**src/rtl/ttl_serial_pkg.sv**
```systemverilog
// Shared types and constants for the 74165-style parallel-in/serial-out reader.
// Latency: n/a (declarations only).
// Backpressure: n/a (declarations only).
package ttl_serial_pkg;

  // Frame length in bits; the port list is fixed to eight lines A..H.
  localparam int WIDTH = 8;

  // Width of the bit and period counters (period counter must reach 254).
  localparam int CNT_W = 8;

  // Controller states.
  typedef enum logic [1:0] {
    ST_IDLE  = 2'd0,
    ST_SHIFT = 2'd1,
    ST_DONE  = 2'd2
  } state_t;

endpackage

```
**src/rtl/ttl_74165_core.sv**
```systemverilog
// 74165-style 8-bit register: parallel load, one-step shift with cascade input.
// Latency: load/shift take effect at the clock edge; QH reflects the register end stage.
// Backpressure: none; shift_en low (clock inhibit) simply holds the register.
module ttl_74165_core
  import ttl_serial_pkg::*;
(
  input  logic             i_clk,
  input  logic             i_rst,
  input  logic             i_load,
  input  logic             i_shift_en,
  input  logic             i_ser,
  input  logic             i_direction,
  input  logic [WIDTH-1:0] i_d,
  output logic             o_qh,
  output logic             o_qh_n
);

  logic [WIDTH-1:0] r_sr;

  // Register: reset clears, load latches the lines, shift moves one place and pulls in SER.
  // direction=1 shifts toward the MSB (H out first, SER enters at A);
  // direction=0 shifts toward the LSB (A out first, SER enters at H).
  always_ff @(posedge i_clk) begin
    if (i_rst) begin
      r_sr <= '0;
    end else if (i_load) begin
      r_sr <= i_d;
    end else if (i_shift_en) begin
      if (i_direction) begin
        r_sr <= {r_sr[WIDTH-2:0], i_ser};
      end else begin
        r_sr <= {i_ser, r_sr[WIDTH-1:1]};
      end
    end
  end

  // The output stage is a flop of the register, so A..H never reach QH combinationally.
  assign o_qh   = i_direction ? r_sr[WIDTH-1] : r_sr[0];
  assign o_qh_n = ~o_qh;

endmodule

```
**src/rtl/ttl_74165_serializer.sv**
```systemverilog
// Captures lines A..H on START and shifts them out on QH, BIT_CYCLES clocks per bit.
// Latency: first bit on QH 1 cycle after START; DONE pulses WIDTH*BIT_CYCLES+1 cycles after START.
// Backpressure: CLK_INH freezes shifting and pacing; START is ignored (not queued) unless IDLE.
module ttl_74165_serializer #(
  parameter int WIDTH      = 8,    // only 8 is supported by the fixed port list
  parameter int BIT_CYCLES = 1,    // 1..255 clocks per bit on QH
  parameter bit MSB_FIRST  = 1'b1  // 1: H first (classic 74165), 0: A first
) (
  input  logic CLK,
  input  logic RESET,
  input  logic A,
  input  logic B,
  input  logic C,
  input  logic D,
  input  logic E,
  input  logic F,
  input  logic G,
  input  logic H,
  input  logic SER,
  input  logic START,
  input  logic CLK_INH,
  output logic QH,
  output logic QH_N,
  output logic BUSY,
  output logic DONE
);

  import ttl_serial_pkg::*;

  localparam logic [CNT_W-1:0] PER_LAST = CNT_W'(BIT_CYCLES - 1);
  localparam logic [CNT_W-1:0] BIT_LAST = CNT_W'(WIDTH - 1);

  state_t           r_state;
  logic [CNT_W-1:0] r_bit_cnt;
  logic [CNT_W-1:0] r_per_cnt;

  state_t           w_state_nxt;
  logic [CNT_W-1:0] w_bit_nxt;
  logic [CNT_W-1:0] w_per_nxt;
  logic             w_load;
  logic             w_shift;
  logic [7:0]       w_lines;

  assign w_lines = {H, G, F, E, D, C, B, A};

  // State and counter registers; RESET abandons any frame in progress.
  always_ff @(posedge CLK) begin
    if (RESET) begin
      r_state   <= ST_IDLE;
      r_bit_cnt <= '0;
      r_per_cnt <= '0;
    end else begin
      r_state   <= w_state_nxt;
      r_bit_cnt <= w_bit_nxt;
      r_per_cnt <= w_per_nxt;
    end
  end

  // Next state, pacing counters and core controls. The last bit's period wrap ends the
  // frame without shifting, so QH keeps showing the final bit through DONE and IDLE.
  always_comb begin
    w_state_nxt = r_state;
    w_bit_nxt   = r_bit_cnt;
    w_per_nxt   = r_per_cnt;
    w_load      = 1'b0;
    w_shift     = 1'b0;
    BUSY        = 1'b0;
    DONE        = 1'b0;
    case (r_state)
      ST_IDLE: begin
        if (START) begin
          w_load      = 1'b1;
          w_state_nxt = ST_SHIFT;
          w_bit_nxt   = '0;
          w_per_nxt   = '0;
        end
      end
      ST_SHIFT: begin
        BUSY = 1'b1;
        if (!CLK_INH) begin
          if (r_per_cnt == PER_LAST) begin
            w_per_nxt = '0;
            if (r_bit_cnt == BIT_LAST) begin
              w_state_nxt = ST_DONE;
            end else begin
              w_shift   = 1'b1;
              w_bit_nxt = r_bit_cnt + CNT_W'(1);
            end
          end else begin
            w_per_nxt = r_per_cnt + CNT_W'(1);
          end
        end
      end
      ST_DONE: begin
        DONE        = 1'b1;
        w_state_nxt = ST_IDLE;
      end
      default: begin
        w_state_nxt = ST_IDLE;
      end
    endcase
  end

  ttl_74165_core u_core (
    .i_clk       (CLK),
    .i_rst       (RESET),
    .i_load      (w_load),
    .i_shift_en  (w_shift),
    .i_ser       (SER),
    .i_direction (MSB_FIRST),
    .i_d         (w_lines),
    .o_qh        (QH),
    .o_qh_n      (QH_N)
  );

endmodule

```
**config.mk**
```make
export PLATFORM = ihp-sg13g2
export DESIGN_NAME = ttl_74165_serializer
export DESIGN_NICKNAME = d
export VERILOG_FILES = /design/src/rtl/ttl_serial_pkg.sv /design/src/rtl/ttl_74165_core.sv /design/src/rtl/ttl_74165_serializer.sv
export SDC_FILE = /design/constraint.sdc
export NUM_CORES = 1
export LEC_CHECK = 0
export BUFFER_PORTS_ARGS = -buffer_cell sg13g2_buf_2
export CAP_MARGIN = 10
export CORE_MARGIN = 20
export CORE_UTILIZATION = 36
export CTS_CLUSTER_DIAMETER = 80
export CTS_CLUSTER_SIZE = 7
export DETAILED_ROUTE_END_ITERATION = 6
export SLEW_MARGIN = 5
export SYNTH_ARGS = -nofsm -noshare
export SYNTH_HDL_FRONTEND = slang
export SYNTH_SLANG_ARGS = --single-unit
```
**constraint.sdc**
```tcl
create_clock -name CLK -period 1.9 [get_ports CLK]
set_clock_uncertainty 0.2 [all_clocks]
set_input_delay 0.57 -clock CLK [delete_from_list [all_inputs] [get_ports CLK]]
set_output_delay 0.57 -clock CLK [all_outputs]
set_load 0.005 [all_outputs]
```
==> impl_metrics.py, run 1 <==
metrics = {
    "finish": {
        "nets": 211,
        "multi_input_area_um2": 1150,
        "final_core_util_pct": 44.5,
        "layout_common_cells": "26 x dfrbpq_1, 26 x tiehi, 17 x nor2_1, 17 x buf_2, 13 x inv_1",
        "fillCellCount": 415,
        "final_cells": 198,
        "antenna_cells": 0,
        "drive_gt1_share_pct": 17.2,
        "area_growth_pct": 16.5,
        "regArea_um2": 1270,
    },
    "routing": {
        "route.metal4.wl_um": 0,
        "wire_per_inst_um": 18.7,
        "drtIter0Drc": 52,
        "top_layer": "Metal3",
        "wl_um": 3690,
        "dr.pass1.iters": 4,
        "wl_metal2_um": 1770,
        "viasPerCell": 5.22,
        "vias": 1033,
        "drcViolationCount": 0,
        "wl_metal3_um": 1920,
        "ant_nets": 0,
    },
    "clock_network": {
        "root_buffer": "buf_4",
        "cts-resized-gates": 0,
        "cts_tree": "built",
        "cts_buffers": 5,
        "numClockSinks": 26,
        "clkSlewWorstSetupHoldPaths_ns": 0.05,
        "cts_hold_buf": 0,
        "htree_levels": 2,
        "cts_setup_buffers": 0,
        "clk_latency_ns": 0.20,
        "cts_buffer_depth": 2,
    },
    "logic_synthesis": {
        "synth_area_leaders": "dfrbpq_1 50%, nor2_1 4.9%, mux2_2 3.9%, a21oi_1 3.9%, mux2_1 3.6%",
        "ys.flop_type": "dfrbpq_1",
        "ys_types": 29,
        "synth_top_area_share_pct": 50.3,
        "ys_ff_latch": 26,
        "synth_cells": 147,
        "yosys.area.top_type": "dfrbpq_1",
        "ys_warn_count": 1,
        "synth_area_um2": 2530,
        "ys_seq_area_share_pct": 50.3,
        "syn_area_per_cell_um2": 17.2,
    },
    "worst_setup_path": {
        "startpoint_type": "register",
        "slowest_stage": "nor3_1",
        "worstSetupEndpointType": "register",
        "max_stage_delay_ns": 0.25,
        "path_class": "reg2reg",
        "cp_num_buf_inv": 1,
        "path_cells": "nand3_1, nor3_1, nor2_2, buf_2, mux2_1, a21o_1",
        "cp.required_ns": 1.78,
        "cp_max_fo": 8,
        "path_delay_family": "simple AND/OR/NAND/NOR gates",
        "cp_data_arrival_time_ns": 1.40,
    },
    "power_and_ir_drop": {
        "leakage_nw": 239,
        "cellPowerDensity_nw_per_um2": 358,
        "peakVddDrop_uv": 2420,
    },
    "flow_run": {
        "maxCapViolCount": 0,
    },
    "sta": {
        "clock.fmax_mhz": 656,
        "slew_viol_final": 0,
        "hold_viol_final": 0,
        "min_period_ns": 1.52,
        "finalCritPeriodShare_pct": 80.2,
        "tns_ns": 0,
        "setup_viol": 0,
        "rsz0062_at_grt": "false",
        "drv_fanout": 0,
        "relSlewSlack_pct": 88.3,
        "worst_pin_slew_ns": 0.293,
    },
    "die": {
        "dieHeight_um": 124,
        "coreArea_um2": 6630,
        "die_w_um": 124,
        "dieArea_um2": 15300,
        "rows": 21,
        "n_tap_cell": 0,
        "io_pins": 17,
        "initial_core_util_pct": 38.2,
    },
    "placement": {
        "port_buffers": 16,
        "dpl.cell_count": 191,
        "dp_hpwl_um": 2860,
        "place_congestion": 0.495,
    },
    "grt": {
        "antenna_found_initial": 0,
        "grt_max_degree": 9,
        "gr-usage-all-layers_pct": 3.58,
        "grt_pass1_wl_um": 6260,
        "grt_pass1_vias": 1114,
        "overflow": 0,
    },
    "status": {
        "status": "complete, no violations",
    },
    "min_path": {
        "hold_class": "reg2reg",
    },
}
-- worst register-to-register path: stages, from the launching register on --
cell and delay, ns:
dfrbpq_1 0.23, nand3_1 0.21, nor3_1 0.26, nor2_2 0.10, buf_2 0.15, mux2_1 0.14, a21o_1 0.12
-- cells by family (layout without fill, tap and decap cells) --
logic type                Yosys count  in the layout  share of synthesized area (%)
xor gates and xnor gates           10             10                           5.73
other                               1             26                          0.287
and+or+nand+nor                    60             60                           22.4
DFF                                26             26                           50.3
muxes                              10             10                           7.52
AOI/OAI and AO/OA                  25             25                           9.60
buffers and inverters              15             41                           4.15
-- registers in the layout, summed over array words and instances, names as in the netlist --
name         flops
r_per_cnt        8
r_bit_cnt        8
r_state          2
u_core.r_sr      8
-- cell type report --
type                            instances  area share, %
Timing Repair Buffer                   22           6.46
Clock inverter                          2          0.369
Multi-Input combinational cell        105           38.9
Sequential cell                        26           43.2
Tie cell                               26           6.40
Inverter                               12           2.28
Clock buffer                            5           2.46
-- synthesized netlist by cell type, types with 5 or more instances --
| cell type | n |
|---|---|
| and2_1 | 7 |
| o21ai_1 | 9 |
| inv_1 | 11 |
| a21oi_1 | 11 |
| mux2_2 | 5 |
| xor2_1 | 6 |
| nand2_1 | 9 |
| nor2_1 | 17 |
| nor3_1 | 5 |
| mux2_1 | 5 |
| dfrbpq_1 | 26 |
| nand4_1 | 5 |
-- where the power goes --
group	total [W]	switching, W	internal (W)
Sequential	0.000762	0.00000577	0.000756
Clock	0.000220	0.000119	0.000101
Combinational	0.0000735	0.0000383	0.0000353
-- per-layer routing --
layer,vias to the layer above,track usage [%]
Metal5,-,0
Metal4,0,0
Metal3,0,6.56
Metal2,435,7.90
Metal1,598,-
-- stage by stage --
stage               hold WS [ns]  area, µm²  setup WS (ns)  power, W
global placement           0.125       2870          0.197  0.000846
floorplan                 0.0959       2710          0.269  0.000822
finish                     0.134       2950          0.376   0.00106
CTS                        0.137       2950          0.369   0.00107
global route               0.167       2950          0.201   0.00110
detailed placement         0.123       2870          0.171  0.000847
-- worst paths after layout --
kind | startpoint | end | slack, ns | cells past startpoint
setup / recovery | r_bit_cnt[0]$_SDFFE_PP0P_ | u_core.r_sr[2]$_SDFFE_PP0P_ | 0.38 | 6
hold / removal | r_per_cnt[7]$_SDFFE_PP0P_ | r_per_cnt[7]$_SDFFE_PP0P_ | 0.13 | 2
setup reg to reg | r_bit_cnt[0]$_SDFFE_PP0P_ | u_core.r_sr[2]$_SDFFE_PP0P_ | 0.38 | 6
hold reg to reg | r_per_cnt[7]$_SDFFE_PP0P_ | r_per_cnt[7]$_SDFFE_PP0P_ | 0.13 | 2
Power figures use the tool's default switching activity.
==> run 2, diff against run 1 <==
--- a/config.mk
+++ b/config.mk
@@ -5,6 +5,7 @@
 export SDC_FILE = /design/constraint.sdc
 export NUM_CORES = 1
 export LEC_CHECK = 0
+export ABC_AREA = 1
 export BUFFER_PORTS_ARGS = -buffer_cell sg13g2_buf_2
 export CAP_MARGIN = 10
 export CORE_MARGIN = 20
==> constraint.sdc (replaced) <==
create_clock -name CLK -period 1.3 [get_ports CLK]
set_clock_uncertainty 0.2 [all_clocks]
set_input_delay 0.39 -clock CLK [delete_from_list [all_inputs] [get_ports CLK]]
set_output_delay 0.39 -clock CLK [all_outputs]
set_load 0.005 [all_outputs]
==> run 2 against run 1 <==
  * Hold slack lost 0.037 ns
  * Synthesized cell count grew 31%
  * Cell count grew 41%
  * Non-clock buffer count grew 38
  * Via count grew 32%
  * Critical path depth shrank 2
  * Largest power group unchanged
  * Clock power grew 47%
  * Area after synthesis grew 13%
  * Largest cell class is now multi-input combinational cells
  * Count of clock-buffer cells in the layout is the same
  * First-iteration DRC count shrank 46%
  * Total power grew 95%
  * Core utilization grew 5.3 points
==> impl_metrics.py, run 2 <==
metrics = {
    "logic_synthesis": {
        "synth_cells": 193,
        "ys_seq_area_share_pct": 44.4,
        "ys_warn_count": 1,
        "ys_types": 24,
        "synth_most_common_cell": "dfrbpq_1",
        "yosys.area.top_type": "dfrbpq_1",
        "syn_area_per_cell_um2": 14.9,
        "ys_ff_latch": 26,
        "synth_area_um2": 2870,
        "synth_top_area_share_pct": 44.4,
        "netlist_top_cells_count": "26 x dfrbpq_1, 25 x nand2_1, 21 x nor2_1",
        "ys.flop_type": "dfrbpq_1",
        "synth_area_leaders": "dfrbpq_1 44%, nand2_1 6.3%, nor2b_1 6.3%, nor2_1 5.3%, a21oi_1 5.1%",
    },
    "grt": {
        "overflow": 0,
        "antenna_found_initial": 0,
        "grt_max_degree": 9,
        "grt_pass1_wl_um": 7440,
        "gr-usage-all-layers_pct": 4.00,
        "grt_pass1_vias": 1342,
    },
    "clock_network": {
        "cts_tree": "built",
        "clk_latency_ns": 0.20,
        "clkSlewWorstSetupHoldPaths_ns": 0.05,
        "root_buffer": "buf_4",
        "numClockSinks": 26,
        "cts_hold_buf": 0,
        "cts_buffer_depth": 2,
        "htree_levels": 2,
        "cts_buffers": 5,
    },
    "sta": {
        "worst_pin_slew_ns": 0.176,
        "setup_viol": 0,
        "min_period_ns": 1.29,
        "relSlewSlack_pct": 93.0,
        "drv_fanout": 0,
        "slew_viol_final": 0,
        "clock.fmax_mhz": 775,
        "rsz0062_at_grt": "true",
        "finalCritPeriodShare_pct": 99.3,
        "hold_viol_final": 0,
    },
    "min_path": {
        "hold_path_depth": 2,
        "hold_class": "reg2reg",
    },
    "worst_setup_path": {
        "critical_path_cell_count": 4,
        "slowest_stage": "dfrbpq_2",
        "worstSetupEndpointType": "primary output",
        "startpoint_type": "register",
        "path_cells": "inv_2, nor2_2, buf_8, buf_8",
        "path_delay_family": "flip-flops",
        "path_class": "reg2out",
        "cp_max_fo": 4,
        "crit_top_cell": "buf_8",
        "cp.required_ns": 0.71,
        "cp_data_arrival_time_ns": 0.70,
        "cp_num_buf_inv": 3,
        "rrSetupSlack_ns": 0.04,
        "rr_worst_depth": 8,
        "max_stage_delay_ns": 0.21,
    },
    "finish": {
        "biggestRegsByFlops": "r_bit_cnt (8), r_per_cnt (8), u_core.r_sr (8)",
        "fillCellCount": 463,
        "antenna_cells": 0,
        "regArea_um2": 1290,
        "multi_input_area_um2": 1400,
        "nets": 292,
        "final_core_util_pct": 49.8,
        "drive_gt1_share_pct": 33.0,
        "area_growth_pct": 28.3,
        "layout_common_cells": "31 x buf_1, 26 x tiehi, 19 x nand2_1, 19 x buf_2, 19 x dfrbpq_1",
        "layout.cells.most_common": "buf_1",
    },
    "placement": {
        "place_congestion": 0.453,
        "port_buffers": 16,
        "dp_hpwl_um": 3570,
    },
    "status": {
        "status": "complete, no violations",
    },
    "die": {
        "dieArea_um2": 16700,
        "coreArea_um2": 7380,
        "n_tap_cell": 0,
        "initial_core_util_pct": 38.8,
        "dieHeight_um": 129,
        "io_pins": 17,
        "rows": 22,
        "die_w_um": 129,
    },
    "routing": {
        "ant_nets": 0,
        "viasPerCell": 4.89,
        "drtIter0Drc": 28,
        "dr.pass1.iters": 4,
        "drcViolationCount": 0,
        "wl_um": 4690,
        "vias": 1364,
        "wire_per_inst_um": 16.8,
    },
    "power_and_ir_drop": {
        "leakage_nw": 245,
        "power_w": 0.00206,
        "cellInternalPower_w": 0.00160,
        "p_clk_share_pct": 15.7,
        "seqPwrFrac_pct": 58.8,
        "pwr-share-comb_pct": 25.5,
        "cellPowerDensity_nw_per_um2": 560,
        "power.switching_w": 0.000462,
        "peakVddDrop_uv": 4410,
        "p_sw_share_pct": 22.4,
    },
    "flow_run": {
        "maxCapViolCount": 0,
    },
}
==> run 2: cell count changes in the layout (fill, tap and decap cells not counted), sizes merged, moves of 10 or more <==
cell,change
a21oi,+12
buf,+38
mux2,-10
nand2,+22
nor2,+13
nor2b,+20
nor3,+13
==> run 2: per-layer routing <==
layer   track usage, %  wire length (µm)  vias to the layer above
Metal1               -                 -                      785
Metal2            9.64              2710                      575
Metal3            6.68              1970                        4
Metal4               0                11                        0
Metal5               0                 0                        -
==> run 2: path summary, 6_finish.rpt <==
check / start / endpoint
hold / removal: r_per_cnt[2]$_SDFFE_PP0P_ / r_per_cnt[2]$_SDFFE_PP0P_
setup / recovery: r_state[0]$_SDFFE_PP0P_ / BUSY
hold reg to reg: r_per_cnt[2]$_SDFFE_PP0P_ / r_per_cnt[2]$_SDFFE_PP0P_
setup reg to reg: r_per_cnt[6]$_SDFFE_PP0P_ / u_core.r_sr[0]$_SDFFE_PP0P_
==> run 2: cells by family after synthesis <==
kind of cell / after synthesis / synth area share (%)
AOI/OAI and AO/OA: 27 / 9.87
buffers and inverters: 24 / 8.48
DFF: 26 / 44.4
other: 1 / 0.253
and+or+nand+nor: 115 / 37.0
==> run 2: layout make-up <==
cell class / instances / share of cell area [%]
clock buffer: 5 / 1.97
timing repair buffer: 60 / 16.5
multi-input combinational: 142 / 38.0
clock inverter: 2 / 0.296
inverter: 18 / 3.11
tie: 26 / 5.13
sequential: 26 / 35.0
==> run 2: repair_timing <==
item | in CTS | in global routing
setup buffers | 2 | 15
pin swaps | 1 | 23
gates resized for setup | 5 | 25
cloned | 0 | 0
endpoints found under the setup margin | 1 | 20
==> run 2: worst register-to-register path, delay by kind of cell (launching register included) <==
kind                   cells  stage delay, ns
buffers and inverters      2            0.21
AO/OA/AOI/OAI              1            0.07
AND/OR/NAND/NOR            5            0.44
flip-flops                 1            0.20
==> run 2: metrics by stage <==
| step | setup TNS (ns) | setup slack [ns] | instance area [µm²] | hold WS [ns] | cells |
|---|---|---|---|---|---|
| CTS | -0.00917 | -0.00917 | 3440 | 0.0993 | 264 |
| detailed placement | -1.18 | -0.101 | 3310 | 0.0837 | 255 |
| global route | -0.340 | -0.0573 | 3680 | 0.117 | 279 |
| floorplan | -0.0154 | -0.0154 | 3050 | 0.0597 | 218 |
| global placement | -0.704 | -0.0489 | 3310 | 0.0749 | 255 |
| finish | 0 | 0.00911 | 3680 | 0.0971 | 279 |
==> run 2: power groups by stage <==
stage | registers [W] | clock network (W) | logic (W)
after floorplan | 0.00122 | 0 | 0.000344
after global placement | 0.00122 | 0 | 0.000429
after detailed placement | 0.00122 | 0 | 0.000434
after CTS | 0.00121 | 0.000339 | 0.000462
after global routing | 0.00122 | 0.000359 | 0.000576
final | 0.00121 | 0.000324 | 0.000525
